The PDK used here is IHP SG13G2 with a modified .lib file: the timing, capacitance and power values were changed, while the .lef, .gds and wire RC files are unchanged. All results below are for the modified .lib, and differ from what the original PDK gives.

### src/rtl/regfile_sb_if.sv
// Decode-stage bus of the register file: read ports, write-back, allocation and hazard status.
// The master drives addresses and write-back; the slave (register file) returns data and busy state.
interface regfile_sb_if #(
   parameter int DATA_W = 32,
   parameter int ADDR_W = 5,
   parameter int NUM_RD = 2
);
   logic [NUM_RD*ADDR_W-1:0] rd_addr;
   logic [NUM_RD*DATA_W-1:0] rd_data;
   logic [NUM_RD-1:0]        rd_busy;
   logic                     hazard;
   logic                     wr_en;
   logic [ADDR_W-1:0]        wr_addr;
   logic [DATA_W-1:0]        wr_data;
   logic                     alloc_en;
   logic [ADDR_W-1:0]        alloc_addr;
   logic                     flush;
   logic [ADDR_W:0]          busy_count;

   modport master (
      output rd_addr, wr_en, wr_addr, wr_data, alloc_en, alloc_addr, flush,
      input  rd_data, rd_busy, hazard, busy_count
   );

   modport slave (
      input  rd_addr, wr_en, wr_addr, wr_data, alloc_en, alloc_addr, flush,
      output rd_data, rd_busy, hazard, busy_count
   );
endinterface

### src/rtl/regfile_sb.sv
// Register file with per-register busy scoreboard for RAW hazard detection in decode.
// Reads are combinational with optional write forwarding; writes, busy bits and busy count are clocked.
module regfile_sb #(
   parameter int DATA_W   = 32,
   parameter int ADDR_W   = 5,
   parameter int NUM_RD   = 2,
   parameter int ZERO_REG = 1,
   parameter int BYPASS   = 1
) (
   input logic         clk,
   input logic         reset,
   regfile_sb_if.slave bus
);
   localparam int DEPTH = 1 << ADDR_W;

   logic [DATA_W-1:0] regs_q [DEPTH];
   logic [DATA_W-1:0] regs_d [DEPTH];
   logic [DEPTH-1:0]  busy_q;
   logic [DEPTH-1:0]  busy_d;
   logic [ADDR_W:0]   busy_count_q;
   logic [ADDR_W:0]   busy_count_d;

   logic [NUM_RD*DATA_W-1:0] rd_data;
   logic [NUM_RD-1:0]        rd_busy;
   logic                     wr_kept;

   function automatic logic [ADDR_W:0] popcount(input logic [DEPTH-1:0] v);
      logic [ADDR_W:0] n;
      n = '0;
      for (int i = 0; i < DEPTH; i++) begin
         n = n + {{ADDR_W{1'b0}}, v[i]};
      end
      return n;
   endfunction

   // Write-back into storage; writes to the hardwired zero register are dropped.
   always_comb begin
      regs_d  = regs_q;
      wr_kept = bus.wr_en && !((ZERO_REG != 0) && (bus.wr_addr == '0));
      if (wr_kept) begin
         regs_d[bus.wr_addr] = bus.wr_data;
      end else begin
         regs_d = regs_q;
      end
   end

   // Scoreboard update: applying the alloc after the write-back clear lets alloc win on the same address.
   always_comb begin
      busy_d = busy_q;
      if (bus.flush) begin
         busy_d = '0;
      end else begin
         if (bus.wr_en) begin
            busy_d[bus.wr_addr] = 1'b0;
         end else begin
            busy_d = busy_q;
         end
         if (bus.alloc_en) begin
            busy_d[bus.alloc_addr] = 1'b1;
         end else begin
            busy_d = busy_d;
         end
      end
      if (ZERO_REG != 0) begin
         busy_d[0] = 1'b0;
      end else begin
         busy_d = busy_d;
      end
      busy_count_d = popcount(busy_d);
   end

   // State registers.
   always_ff @(posedge clk or negedge reset) begin
      if (!reset) begin
         for (int i = 0; i < DEPTH; i++) begin
            regs_q[i] <= '0;
         end
         busy_q       <= '0;
         busy_count_q <= '0;
      end else begin
         regs_q       <= regs_d;
         busy_q       <= busy_d;
         busy_count_q <= busy_count_d;
      end
   end

   // Read ports; forwarding is suppressed while reset is held so outputs stay at zero.
   always_comb begin
      rd_data = '0;
      rd_busy = '0;
      for (int p = 0; p < NUM_RD; p++) begin
         logic [ADDR_W-1:0] ra;
         logic              fwd;
         ra  = bus.rd_addr[p*ADDR_W +: ADDR_W];
         fwd = (BYPASS != 0) && reset && bus.wr_en && (bus.wr_addr == ra);
         if ((ZERO_REG != 0) && (ra == '0)) begin
            rd_data[p*DATA_W +: DATA_W] = '0;
            rd_busy[p]                  = 1'b0;
         end else if (fwd) begin
            rd_data[p*DATA_W +: DATA_W] = bus.wr_data;
            rd_busy[p]                  = 1'b0;
         end else begin
            rd_data[p*DATA_W +: DATA_W] = regs_q[ra];
            rd_busy[p]                  = busy_q[ra];
         end
      end
   end

   assign bus.rd_data    = rd_data;
   assign bus.rd_busy    = rd_busy;
   assign bus.hazard     = |rd_busy;
   assign bus.busy_count = busy_count_q;
endmodule

### src/flat_wrapper.sv
// flat-port wrapper written by rule: the top's interface ports become plain ports
module regfile_sb_flat 
#(
   parameter int DATA_W   = 32,
   parameter int ADDR_W   = 5,
   parameter int NUM_RD   = 2,
   parameter int ZERO_REG = 1,
   parameter int BYPASS   = 1
)
  (clk, reset, bus_rd_addr, bus_wr_en, bus_wr_addr, bus_wr_data, bus_alloc_en, bus_alloc_addr, bus_flush, bus_rd_data, bus_rd_busy, bus_hazard, bus_busy_count);
  regfile_sb_if #(.DATA_W(DATA_W), .ADDR_W(ADDR_W), .NUM_RD(NUM_RD)) bus_i ();
  input logic clk;
  input logic reset;
  input wire logic [$bits(bus_i.rd_addr)-1:0] bus_rd_addr;
  input wire logic [$bits(bus_i.wr_en)-1:0] bus_wr_en;
  input wire logic [$bits(bus_i.wr_addr)-1:0] bus_wr_addr;
  input wire logic [$bits(bus_i.wr_data)-1:0] bus_wr_data;
  input wire logic [$bits(bus_i.alloc_en)-1:0] bus_alloc_en;
  input wire logic [$bits(bus_i.alloc_addr)-1:0] bus_alloc_addr;
  input wire logic [$bits(bus_i.flush)-1:0] bus_flush;
  output wire logic [$bits(bus_i.rd_data)-1:0] bus_rd_data;
  output wire logic [$bits(bus_i.rd_busy)-1:0] bus_rd_busy;
  output wire logic [$bits(bus_i.hazard)-1:0] bus_hazard;
  output wire logic [$bits(bus_i.busy_count)-1:0] bus_busy_count;
  assign bus_i.rd_addr = bus_rd_addr;
  assign bus_i.wr_en = bus_wr_en;
  assign bus_i.wr_addr = bus_wr_addr;
  assign bus_i.wr_data = bus_wr_data;
  assign bus_i.alloc_en = bus_alloc_en;
  assign bus_i.alloc_addr = bus_alloc_addr;
  assign bus_i.flush = bus_flush;
  assign bus_rd_data = bus_i.rd_data;
  assign bus_rd_busy = bus_i.rd_busy;
  assign bus_hazard = bus_i.hazard;
  assign bus_busy_count = bus_i.busy_count;
  regfile_sb #(.DATA_W(DATA_W), .ADDR_W(ADDR_W), .NUM_RD(NUM_RD), .ZERO_REG(ZERO_REG), .BYPASS(BYPASS)) u_core (.clk(clk), .reset(reset), .bus(bus_i));
endmodule
### config.mk
export PLATFORM = ihp-sg13g2
export DESIGN_NAME = regfile_sb_flat
export DESIGN_NICKNAME = d
export VERILOG_FILES = /design/src/rtl/regfile_sb_if.sv /design/src/rtl/regfile_sb.sv /design/src/flat_wrapper.sv
export SDC_FILE = /design/constraint.sdc
export NUM_CORES = 2
export LEC_CHECK = 0
export ABC_CLOCK_PERIOD_IN_PS = 4100
export BUFFER_PORTS_ARGS = -buffer_cell sg13g2_buf_2
export CAP_MARGIN = 20
export CORE_UTILIZATION = 39
export DETAILED_ROUTE_END_ITERATION = 10
export LIB_FILES = /design/modified/sg13g2_stdcell_typ_1p20V_25C.lib
export PLACE_DENSITY = 0.56
export SYNTH_ARGS = -nofsm -noshare
export SYNTH_HDL_FRONTEND = slang
export SYNTH_SLANG_ARGS = --single-unit
### constraint.sdc
create_clock -name clk -period 4.1 [get_ports clk]
set_input_delay 0.205 -clock clk [delete_from_list [all_inputs] [get_ports clk]]
set_output_delay 0.205 -clock clk [all_outputs]
set_load 0.02 [all_outputs]
### ihp-sg13g2_excerpts/config.mk
# Excerpt of ihp-sg13g2/config.mk
# The design's config.mk overrides what is set with ?=.
export DONT_USE_CELLS += \
sg13g2_lgcp_1 \
sg13g2_sighold \
sg13g2_slgcp_1 \
sg13g2_dfrbp_2
export CORE_MARGIN ?= 17.5
export PLACE_DENSITY ?= 0.65
export MIN_ROUTING_LAYER    ?= Metal2
export MAX_ROUTING_LAYER    ?= Metal5
### ihp-sg13g2_excerpts/tech.lef
# Excerpt of ihp-sg13g2/lef/sg13g2_tech.lef
LAYER Metal2
  TYPE ROUTING ;
  DIRECTION VERTICAL ;
  PITCH 0.48 ;
  WIDTH 0.20 ;
END Metal2
LAYER Metal3
  TYPE ROUTING ;
  DIRECTION HORIZONTAL ;
  PITCH 0.42 ;
  WIDTH 0.20 ;
END Metal3
LAYER Metal4
  TYPE ROUTING ;
  DIRECTION VERTICAL ;
  PITCH 0.48 ;
  WIDTH 0.20 ;
END Metal4
LAYER Metal5
  TYPE ROUTING ;
  DIRECTION HORIZONTAL ;
  PITCH 0.42 ;
  WIDTH 0.20 ;
END Metal5
# Excerpt of ihp-sg13g2/lef/sg13g2_stdcell.lef
SITE CoreSite
  CLASS CORE ;
  SIZE 0.48 BY 3.78 ;
END CoreSite
### ihp-sg13g2_excerpts/setRC.tcl
# Excerpt of ihp-sg13g2/setRC.tcl
# Resistance in kohm and capacitance in pF, per um of wire. Final timing uses extracted values instead.
set_layer_rc -layer Metal2 -resistance 2.53519E-03 -capacitance 1.69121E-04
set_layer_rc -layer Metal3 -resistance 1.54329E-03 -capacitance 1.82832E-04
set_layer_rc -layer Metal4 -resistance 6.31424E-04 -capacitance 1.66454E-04
set_layer_rc -layer Metal5 -resistance 6.84051E-04 -capacitance 8.57431E-05
set_wire_rc -signal -resistance 2.07259E-03 -capacitance 1.73072E-04
set_wire_rc -clock -resistance 2.48603E-03 -capacitance 1.44812E-04
### ihp-sg13g2_excerpts/modified/cells.lib
/* Modified .lib (not the original IHP SG13G2 values) */
/* Excerpt of the modified library that the flow read. It holds, for a selection of cell families,
   the type with the most instances after synthesis. Some cells of the worst setup path after layout
   are included. Some of that path's arcs have their delay table, with only the index points near
   the path's slews and loads. Where several tables fit an arc's edges, the slowest sets its delay;
   tables that set no delay on this path are left out. The other tables are samples, cut to their
   first index points. Everything else is left out. */
/* /design/modified/sg13g2_stdcell_typ_1p20V_25C.lib (modified) */
library (sg13g2_stdcell_typ_1p20V_25C) {
  delay_model : table_lookup;
  capacitive_load_unit (1,pf);
  leakage_power_unit : "1pW";
  time_unit : "1ns";
  voltage_unit : "1V";
  nom_voltage : 1.2;
  power_lut_template (POWER_7x7ds1) {
    variable_1 : input_transition_time;
    variable_2 : total_output_net_capacitance;
  }
  lu_table_template (TIMING_DELAY_7x7ds1) {
    variable_1 : input_net_transition;
    variable_2 : total_output_net_capacitance;
  }
  power_lut_template (passive_POWER_7x1ds1) {
    variable_1 : input_transition_time;
  }
  cell (sg13g2_a21oi_1) {
    area : 9.072;
    cell_leakage_power : 73.2653;
    pin (Y) {
      direction : "output";
      function : "!((A1*A2)+B1)";
    }
    pin (A1) {
      direction : "input";
      capacitance : 0.00352629;
    }
    pin (A2) {
      direction : "input";
      capacitance : 0.0035679;
    }
    pin (B1) {
      direction : "input";
      capacitance : 0.0033676;
    }
  }
  cell (sg13g2_a21oi_2) {
    area : 14.5152;
    pin (Y) {
      direction : "output";
      function : "!((A1*A2)+B1)";
      timing () {
        related_pin : "A1";
        timing_sense : negative_unate;
        timing_type : combinational;
        cell_rise (TIMING_DELAY_7x7ds1) {
          index_1 ("0.0966, 0.174");
          index_2 ("0.001, 0.0468");
          values ( \
            "0.107004, 0.33532", \
            "0.127581, 0.378453" \
          );
        }
      }
    }
    pin (A1) {
      direction : "input";
      capacitance : 0.00680126;
    }
    pin (A2) {
      direction : "input";
      capacitance : 0.00711393;
    }
    pin (B1) {
      direction : "input";
      capacitance : 0.00659893;
    }
  }
  cell (sg13g2_and2_1) {
    area : 9.072;
    cell_leakage_power : 123.849;
    pin (X) {
      direction : "output";
      function : "(A*B)";
      timing () {
        related_pin : "A";
        timing_sense : positive_unate;
        timing_type : combinational;
        cell_rise (TIMING_DELAY_7x7ds1) {
          index_1 ("0.0186, 0.0966, 0.174");
          index_2 ("0.001, 0.0234, 0.039");
          values ( \
            "0.0861867, 0.175607, 0.232421", \
            "0.128033, 0.218719, 0.275434", \
            "0.155494, 0.247254, 0.304262" \
          );
        }
      }
    }
    pin (A) {
      direction : "input";
      capacitance : 0.00340703;
    }
    pin (B) {
      direction : "input";
      capacitance : 0.0033984;
    }
  }
  cell (sg13g2_buf_1) {
    area : 7.2576;
    cell_leakage_power : 57.3648;
    pin (X) {
      direction : "output";
      function : "A";
      internal_power () {
        related_pin : "A";
        rise_power (POWER_7x7ds1) {
          index_1 ("0.0186, 0.0966, 0.174");
          index_2 ("0.001, 0.0234");
          values ( \
            "0.00514298, 0.00551198", \
            "0.00489874, 0.0052012", \
            "0.00493294, 0.00515481" \
          );
        }
      }
    }
    pin (A) {
      direction : "input";
      capacitance : 0.00278397;
    }
  }
  cell (sg13g2_dfrbpq_1) {
    area : 48.9888;
    cell_leakage_power : 500.306;
    pin (Q) {
      direction : "output";
      function : "IQ";
      timing () {
        related_pin : "CLK";
        timing_sense : non_unate;
        timing_type : rising_edge;
        cell_rise (TIMING_DELAY_7x7ds1) {
          index_1 ("0.0186, 0.0966");
          index_2 ("0.001, 0.0234");
          values ( \
            "0.168817, 0.23928", \
            "0.209394, 0.280478" \
          );
        }
      }
    }
    pin (CLK) {
      direction : "input";
      capacitance : 0.00293586;
      internal_power () {
        rise_power (passive_POWER_7x1ds1) {
          index_1 ("0.0186, 0.0966");
          values ( \
            "0.00629668, 0.00607648" \
          );
        }
      }
    }
    pin (D) {
      direction : "input";
      capacitance : 0.0015048;
    }
    pin (RESET_B) {
      direction : "input";
      capacitance : 0.00539186;
    }
    ff (IQ,IQN) {
      clear : "RESET_B'";
      clocked_on : "CLK";
      next_state : "D";
    }
  }
  cell (sg13g2_dlygate4sd3_1) {
    area : 16.3296;
    pin (X) {
      direction : "output";
      function : "A";
      timing () {
        related_pin : "A";
        timing_sense : positive_unate;
        timing_type : combinational;
        cell_rise (TIMING_DELAY_7x7ds1) {
          index_1 ("0.0186, 0.0966, 0.174");
          index_2 ("0.001, 0.0234, 0.039");
          values ( \
            "0.441665, 0.541382, 0.598781", \
            "0.493656, 0.593422, 0.650717", \
            "0.532063, 0.631722, 0.689267" \
          );
        }
      }
    }
    pin (A) {
      direction : "input";
      capacitance : 0.00184715;
    }
  }
  cell (sg13g2_inv_1) {
    area : 5.4432;
    cell_leakage_power : 32.1316;
    pin (Y) {
      direction : "output";
      function : "!(A)";
      timing () {
        related_pin : "A";
        timing_sense : negative_unate;
        timing_type : combinational;
        cell_rise (TIMING_DELAY_7x7ds1) {
          index_1 ("0.0186, 0.0966, 0.174");
          index_2 ("0.001, 0.0234");
          values ( \
            "0.0355769, 0.146872", \
            "0.0689118, 0.220366", \
            "0.0855646, 0.278582" \
          );
        }
      }
    }
    pin (A) {
      direction : "input";
      capacitance : 0.00389973;
    }
  }
  cell (sg13g2_mux2_1) {
    area : 18.144;
    cell_leakage_power : 128.096;
    pin (X) {
      direction : "output";
      function : "(!S*A0)+(S*A1)";
      timing () {
        related_pin : "S";
        timing_sense : negative_unate;
        timing_type : combinational;
        when : "(A0 * !A1)";
        cell_fall (TIMING_DELAY_7x7ds1) {
          index_1 ("0.0186, 0.0966, 0.174");
          index_2 ("0.001, 0.0234");
          values ( \
            "0.148309, 0.219012", \
            "0.184031, 0.254657", \
            "0.206795, 0.277294" \
          );
        }
      }
      internal_power () {
        related_pin : "S";
        rise_power (POWER_7x7ds1) {
          index_1 ("0.0186, 0.0966");
          index_2 ("0.001, 0.0234");
          values ( \
            "0.00762449, 0.00794419", \
            "0.00754776, 0.00785125" \
          );
        }
      }
    }
    pin (A0) {
      direction : "input";
      capacitance : 0.00322544;
    }
    pin (A1) {
      direction : "input";
      capacitance : 0.00334615;
    }
    pin (S) {
      direction : "input";
      capacitance : 0.00585836;
    }
  }
  cell (sg13g2_nand2_1) {
    area : 7.2576;
    cell_leakage_power : 71.4961;
    pin (Y) {
      direction : "output";
      function : "!(A*B)";
    }
    pin (A) {
      direction : "input";
      capacitance : 0.00323224;
    }
    pin (B) {
      direction : "input";
      capacitance : 0.00333549;
    }
  }
  cell (sg13g2_nand2b_1) {
    area : 9.072;
    pin (Y) {
      direction : "output";
      function : "!(!A_N*B)";
      timing () {
        related_pin : "B";
        timing_sense : negative_unate;
        timing_type : combinational;
        cell_fall (TIMING_DELAY_7x7ds1) {
          index_1 ("0.0186, 0.0966");
          index_2 ("0.001, 0.0234");
          values ( \
            "0.0495906, 0.173583", \
            "0.0801315, 0.220035" \
          );
        }
      }
    }
    pin (A_N) {
      direction : "input";
      capacitance : 0.00251124;
    }
    pin (B) {
      direction : "input";
      capacitance : 0.00338841;
    }
  }
  cell (sg13g2_nor2_1) {
    area : 7.2576;
    cell_leakage_power : 50.5833;
    pin (Y) {
      direction : "output";
      function : "!(A+B)";
      timing () {
        related_pin : "A";
        timing_sense : negative_unate;
        timing_type : combinational;
        cell_rise (TIMING_DELAY_7x7ds1) {
          index_1 ("0.0186, 0.0966, 0.174");
          index_2 ("0.001, 0.0234");
          values ( \
            "0.0633413, 0.261105", \
            "0.099072, 0.3081", \
            "0.118487, 0.349106" \
          );
        }
      }
    }
    pin (A) {
      direction : "input";
      capacitance : 0.00325353;
    }
    pin (B) {
      direction : "input";
      capacitance : 0.00312339;
    }
  }
  cell (sg13g2_o21ai_1) {
    area : 9.072;
    cell_leakage_power : 103.845;
    pin (Y) {
      direction : "output";
      function : "!((A1+A2)*B1)";
      timing () {
        related_pin : "A1";
        timing_sense : negative_unate;
        timing_type : combinational;
        cell_rise (TIMING_DELAY_7x7ds1) {
          index_1 ("0.0186, 0.0966, 0.174");
          index_2 ("0.001, 0.0234");
          values ( \
            "0.0768677, 0.257171", \
            "0.109651, 0.294437", \
            "0.130967, 0.32633" \
          );
        }
      }
    }
    pin (A1) {
      direction : "input";
      capacitance : 0.0034727;
    }
    pin (A2) {
      direction : "input";
      capacitance : 0.00344082;
    }
    pin (B1) {
      direction : "input";
      capacitance : 0.00330592;
    }
  }
  cell (sg13g2_or2_1) {
    area : 9.072;
    cell_leakage_power : 114.895;
    pin (X) {
      direction : "output";
      function : "(A+B)";
      timing () {
        related_pin : "A";
        timing_sense : positive_unate;
        timing_type : combinational;
        cell_rise (TIMING_DELAY_7x7ds1) {
          index_1 ("0.0186, 0.0966");
          index_2 ("0.001, 0.0234, 0.039");
          values ( \
            "0.0597487, 0.129681, 0.17572", \
            "0.0991422, 0.16963, 0.215725" \
          );
        }
      }
    }
    pin (A) {
      direction : "input";
      capacitance : 0.00249344;
    }
    pin (B) {
      direction : "input";
      capacitance : 0.00232009;
    }
  }
  cell (sg13g2_tielo) {
    area : 7.2576;
    cell_leakage_power : 49.7493;
    pin (L_LO) {
      direction : "output";
      function : "0";
    }
  }
  cell (sg13g2_xnor2_1) {
    area : 14.5152;
    cell_leakage_power : 163.604;
    pin (Y) {
      direction : "output";
      function : "!(A^B)";
    }
    pin (A) {
      direction : "input";
      capacitance : 0.00809538;
    }
    pin (B) {
      direction : "input";
      capacitance : 0.00732717;
    }
  }
  cell (sg13g2_xor2_1) {
    area : 14.5152;
    pin (X) {
      direction : "output";
      function : "(A^B)";
      timing () {
        related_pin : "B";
        timing_sense : positive_unate;
        timing_type : combinational;
        when : "!A";
        cell_rise (TIMING_DELAY_7x7ds1) {
          index_1 ("0.0966, 0.174");
          index_2 ("0.001, 0.0234");
          values ( \
            "0.113608, 0.253415", \
            "0.136391, 0.276278" \
          );
        }
      }
    }
    pin (A) {
      direction : "input";
      capacitance : 0.00827319;
    }
    pin (B) {
      direction : "input";
      capacitance : 0.00739528;
    }
  }
}
(results with the modified .lib)
# == The excerpt's cells in the synthesized netlist ==
# synth_cell_usage
lib_cell,count,total_area_um2
mux2_1,1096,19885.8
dfrbpq_1,1028,50360.5
buf_1,461,3345.8
a21oi_1,170,1542.2
nand2_1,120,870.9
nor2_1,117,849.1
o21ai_1,56,508.0
inv_1,51,277.6
xnor2_1,41,595.1
xor2_1,16,232.2
and2_1,14,127.0
nand2b_1,12,108.9
or2_1,5,45.4
a21oi_2,4,58.1
tielo,1,7.3
other types (24),900,25035.0
total,4092,103848.9

# == Cell delays on the worst setup path of the routed design ==
# With extracted wires. A load is pins plus wire; the timer also models wire resistance, so a delay can differ from the table's value at that load.
# layout_path_start
path_kind,in2reg
input_arrival_ns,0.2050
# layout_path_arcs
lib_cell,arc,edges,input_wire_delay_ns,in_slew_ns,load_pF,cell_delay_ns
dlygate4sd3_1,A->X,rise->rise,0.0000,0.0001,0.0040,0.4428
buf_2,A->X,rise->rise,0.0000,0.0489,0.0172,0.1222
nand2b_1,B->Y,rise->fall,0.0002,0.0587,0.0163,0.1557
nor2_1,A->Y,fall->rise,0.0002,0.1401,0.0200,0.2979
a22oi_1,A2->Y,rise->fall,0.0004,0.2816,0.0214,0.3798
xor2_1,A->X,fall->rise,0.0002,0.2782,0.0078,0.1818
mux2_1,S->X,rise->fall,0.0001,0.1337,0.0151,0.2392
a21oi_1,A1->Y,fall->rise,0.0001,0.0756,0.0170,0.2591
xnor2_1,B->Y,rise->rise,0.0002,0.2641,0.0083,0.1768
xnor2_1,B->Y,rise->rise,0.0000,0.1398,0.0137,0.1826
xor2_1,B->X,rise->rise,0.0002,0.1614,0.0083,0.1781
xnor2_1,B->Y,rise->rise,0.0001,0.1106,0.0130,0.1668
xor2_1,A->X,rise->rise,0.0002,0.1556,0.0190,0.2504
xnor2_1,A->Y,rise->fall,0.0002,0.1989,0.0092,0.1545
xnor2_1,B->Y,fall->fall,0.0001,0.0936,0.0078,0.1402
o21ai_1,A1->Y,fall->rise,0.0000,0.0773,0.0192,0.2510
nand3_1,B->Y,rise->fall,0.0003,0.2610,0.0081,0.2165
a21oi_2,A1->Y,fall->rise,0.0001,0.1511,0.0154,0.1981
a22oi_1,B2->Y,rise->fall,0.0002,0.1580,0.0042,0.1420
# layout_path_end
t_arrival_ns,4.3431
t_required_ns,4.5458
path_slack_ns,0.2026

(results with the modified .lib)
==> insert_results.sql <==
INSERT INTO impl_metrics (metric_group, metric, value, unit) VALUES
('outcome', 'status', 'complete, but fails checks', ''),
('outcome', 'failing_checks', 'max-fanout violations', ''),
('layout', 'layout.nets', '4841', ''),
('grt', 'globalRoute.busiestLayer', 'Metal2', ''),
('yosys', 'yosys_most_used_dff', 'sg13g2_dfrbpq_1', ''),
('detailed_routing', 'drtAntennaViolNets', '0', ''),
('detailed_routing', 'dr.pass1.iters', '5', ''),
('clock_tree', 'clockBufferDepth', '4', ''),
('timing', 'finalWorstPathRequiredPeriod', '3897', 'ps'),
('timing', 'maxSlewHeadroom', '65.67', '%'),
('setup_path', 'cp_cell_sequence', 'dlygate4sd3_1 -> buf_2 -> nand2b_1 -> nor2_1 -> a22oi_1 -> xor2_1 -> mux2_1 -> a21oi_1 -> xnor2_1 -> xnor2_1 -> xor2_1 -> xnor2_1 -> xor2_1 -> xnor2_1 -> xnor2_1 -> o21ai_1 -> nand3_1 -> a21oi_2 -> a22oi_1', ''),
('place', 'io_buffer_count', '128', ''),
('grt', 'globalRouteOverflowTotal', '0', ''),
('detailed_routing', 'vias', '36980', ''),
('job', 'maxCapViolations', '0', ''),
('grt', 'grtUsagemetal4', '0.05690', '%'),
('grt', 'grt_usage', '10.80', '%'),
('clock_tree', 'tritoncts_num_sinks', '1028', ''),
('setup_path', 'worst-r2r-cell-count', '17', ''),
('yosys', 'post_synth_num_cell_types', '39', ''),
('timing', 'timing_worst_slew_pin_value', '860.7', 'ps'),
('timing', 'min_period_over_period', '95.06', '%'),
('yosys', 'avgSynthCellArea', '25.38', 'µm²'),
('setup_path', 'timing.critical_path.from_type', 'primary input', ''),
('clock_tree', 'cts_made_buffers', '178', ''),
('setup_path', 'cp.arrival', '4340', 'ps'),
('place', 'gp_congestion', '0.4845', ''),
('clock_tree', 'cts.root.buffer_cell', 'sg13g2_buf_16', ''),
('timing', 'fmax', '256.6', 'MHz'),
('grt', 'grt_pass1_vias', '40352', ''),
('timing', 'count_of_pins_over_their_slew_limit', '0', ''),
('clock_tree', 'ctsHtreeMaxLevel', '5', ''),
('grt', 'groute.layer.metal3.usage', '19.56', '%'),
('worst_hold_path', 'min_path_type', 'in -> reg', ''),
('worst_hold_path', 'whs_endpoint', 'u_core.busy_q[5]$_DFF_PN0_', ''),
('setup_path', 'critical_path_s_most_frequent_cell', 'sg13g2_xnor2_1', ''),
('clock_tree', 'cts_tree', 'built', ''),
('grt', 'globalRoutemetal2Util', '23.84', '%'),
('timing', 'hold-worst-slack', '121.1', 'ps'),
('floorplanning', 'start_util', '39.19', '%'),
('setup_path', 'cp-end-kind', 'flip-flop', ''),
('layout', 'finish.cell_count_without_fillers', '4784', ''),
('setup_path', 'cp_max_fo', '4', ''),
('yosys', 'yosysWarnings', '1', ''),
('timing', 'fanout_violations', '1', ''),
('yosys', 'postSynthNetCount', '4149', ''),
('detailed_routing', 'avgViaCountPerCell', '7.730', ''),
('timing', 'timing.clock.skew', '14.32', 'ps'),
('power', 'vdd_ir_drop_max', '4.771', 'mV'),
('setup_path', 'path_class', 'in -> reg', ''),
('grt', 'maximum_number_of_pins_on_one_net_before_global_route_repair', '17', ''),
('setup_path', 'reg2reg_from', 'u_core.busy_q[5]$_DFF_PN0_', ''),
('floorplanning', 'ioPinCount', '130', ''),
('layout', 'final_layout_size_suffix_gt1_share', '8.487', '%'),
('yosys', 'mappedNetlistArea', '103900', 'µm²'),
('detailed_routing', 'routed_wirelength', '259000', 'µm'),
('floorplanning', 'dieArea', '303600', 'µm²'),
('yosys', 'seq_area_frac_synth', '48.49', '%'),
('detailed_routing', 'route.detailed.drc', '0', ''),
('place', 'detailedPlacementHpwl', '193400', 'µm'),
('yosys', 'postSynthRegisterBits', '1028', ''),
('detailed_routing', 'post_drt_wl_per_cell', '54.14', 'µm'),
('grt', 'antenna_found_initial', '2', ''),
('setup_path', 'required_time_of_the_worst_setup_path', '4550', 'ps'),
('power', 'power_leakage', '8505', 'nW'),
('timing', 'grt_setup_unrepaired', 'false', ''),
('setup_path', 'critical-path-slowest-cell', 'sg13g2_dlygate4sd3_1', ''),
('layout', 'flow.area_growth_from_synthesis', '11.85', '%'),
('floorplanning', 'placeableCoreArea', '265000', 'µm²'),
('grt', 'global_route_wire_length_before_repair', '365700', 'µm'),
('power', 'powerDensity', '201.3', 'nW/µm²');
-- final cells by class --
type | instances | area, µm²
inverter | 51 | 277.6
tie | 1 | 7.258
clock buffer | 180 | 8143
fill | 14688 | 148900
multi-input combinational | 2497 | 49140
timing repair buffer | 1027 | 8234
sequential | 1028 | 50360
-- cell usage after synthesis, types with 4 or more instances --
master	instances	area, µm²
sg13g2_a21o_1	5	63.50
sg13g2_a21oi_1	170	1542
sg13g2_a21oi_2	4	58.06
sg13g2_a22oi_1	99	1074
sg13g2_and2_1	14	127.0
sg13g2_and3_1	6	76.20
sg13g2_buf_1	461	3346
sg13g2_buf_2	26	235.9
sg13g2_buf_4	21	304.8
sg13g2_buf_8	6	141.5
sg13g2_dfrbpq_1	1028	50360
sg13g2_inv_1	51	277.6
sg13g2_mux2_1	1096	19890
sg13g2_mux4_1	561	21380
sg13g2_nand2_1	120	870.9
sg13g2_nand2b_1	12	108.9
sg13g2_nand3_1	25	226.8
sg13g2_nand4_1	6	65.32
sg13g2_nor2_1	117	849.1
sg13g2_nor2_2	7	76.20
sg13g2_nor2b_1	100	907.2
sg13g2_nor2b_2	7	88.91
sg13g2_nor3_1	14	127.0
sg13g2_nor4_1	4	43.55
sg13g2_o21ai_1	56	508.0
sg13g2_or2_1	5	45.36
sg13g2_xnor2_1	41	595.1
sg13g2_xor2_1	16	232.2
-- flip-flops by register name, indices dropped and copies added, names as in the netlist --
name	count
u_core.bus.busy_count	5
u_core.busy_q	31
u_core.regs_q	992
-- tightest hold or removal path, cell delays in order --
cell             delay (ps)
sg13g2_buf_2             90
sg13g2_nand3b_1         100
sg13g2_or4_1             90
sg13g2_o21ai_1          160
-- per-stage QoR --
| step | total power (W) | instance area, µm² | util [%] | worst slack, ps | setup TNS, ps |
|---|---|---|---|---|---|
| finish | 0.02338 | 116200 | 43.83 | 202.6 | 0 |
| global placement | 0.01405 | 107500 | 40.57 | -194.0 | -457.8 |
| floorplan | 0.01274 | 103900 | - | 192.1 | 0 |
| global route | 0.02422 | 116200 | 43.83 | 6.525 | 0 |
| CTS | 0.02337 | 116100 | 43.82 | 284.3 | 0 |
| detailed placement | 0.01407 | 107500 | 40.57 | -249.8 | -655.9 |
-- power breakdown --
group,internal (W),switching (W)
Clock,0.00573,0.00359
Sequential,0.00912,0.00105
Combinational,0.00217,0.00171
Total,0.0170,0.00635
-- how the worst max path moves through the flow --
stage                 start                                  to  slack (ps)  depth (start not counted)
4_1_cts        bus_alloc_en  u_core.bus.busy_count[4]$_DFF_PN0_         280                         20
5_1_grt        bus_alloc_en  u_core.bus.busy_count[4]$_DFF_PN0_           7                         19
3_5_place_dp      bus_wr_en  u_core.bus.busy_count[4]$_DFF_PN0_        -250                         18
3_3_place_gp      bus_wr_en  u_core.bus.busy_count[4]$_DFF_PN0_        -190                         18
2_1_floorplan     bus_wr_en  u_core.bus.busy_count[4]$_DFF_PN0_         190                         21
6_report       bus_alloc_en  u_core.bus.busy_count[4]$_DFF_PN0_         200                         19
-- placed cells by master (no fill, tap or decap), types with 2 or more instances in the layout --
cell type	instances
sg13g2_a21o_1	5
sg13g2_a21oi_1	170
sg13g2_nor4_1	4
sg13g2_nor3_1	14
sg13g2_or2_1	5
sg13g2_xor2_1	16
sg13g2_or4_1	2
sg13g2_dlygate4sd3_1	31
sg13g2_buf_2	186
sg13g2_mux2_1	1096
sg13g2_a22oi_1	99
sg13g2_buf_8	6
sg13g2_mux4_1	561
sg13g2_nor2b_2	7
sg13g2_and2_1	14
sg13g2_a221oi_1	2
sg13g2_and3_1	6
sg13g2_xnor2_1	41
sg13g2_nand2b_1	12
sg13g2_buf_1	794
sg13g2_nor2b_1	100
sg13g2_a21oi_2	4
sg13g2_nand3_1	25
sg13g2_nor4_2	2
sg13g2_nand4_1	6
sg13g2_o21ai_1	56
sg13g2_nand2_1	120
sg13g2_nor2_2	8
sg13g2_buf_4	11
sg13g2_buf_16	179
sg13g2_inv_1	51
sg13g2_nor2_1	116
sg13g2_dfrbpq_1	1028
-- cells by family after synthesis --
| family | synth area share, % |
|---|---|
| DFF | 48.49 |
| buffers and inverters | 4.190 |
| AOI/OAI and AO/OA | 3.154 |
| muxes | 39.73 |
| other | 0.006989 |
| and+or+nand+nor | 3.627 |
| xor gates and xnor gates | 0.7967 |
-- routing by layer --
| layer | routed length [µm] | vias up |
|---|---|---|
| Metal5 | 109 | - |
| Metal4 | 3196 | 12 |
| Metal1 | - | 18169 |
| Metal3 | 129200 | 436 |
| Metal2 | 126500 | 18363 |
-- what timing repair did --
item,4_1_cts,5_1_grt
hold buffers,30,1
setup buffers,0,0
setup endpoints to repair,0,2
hold endpoints to repair,130,2
gates resized for setup,0,1
Power figures use the tool's default switching activity.
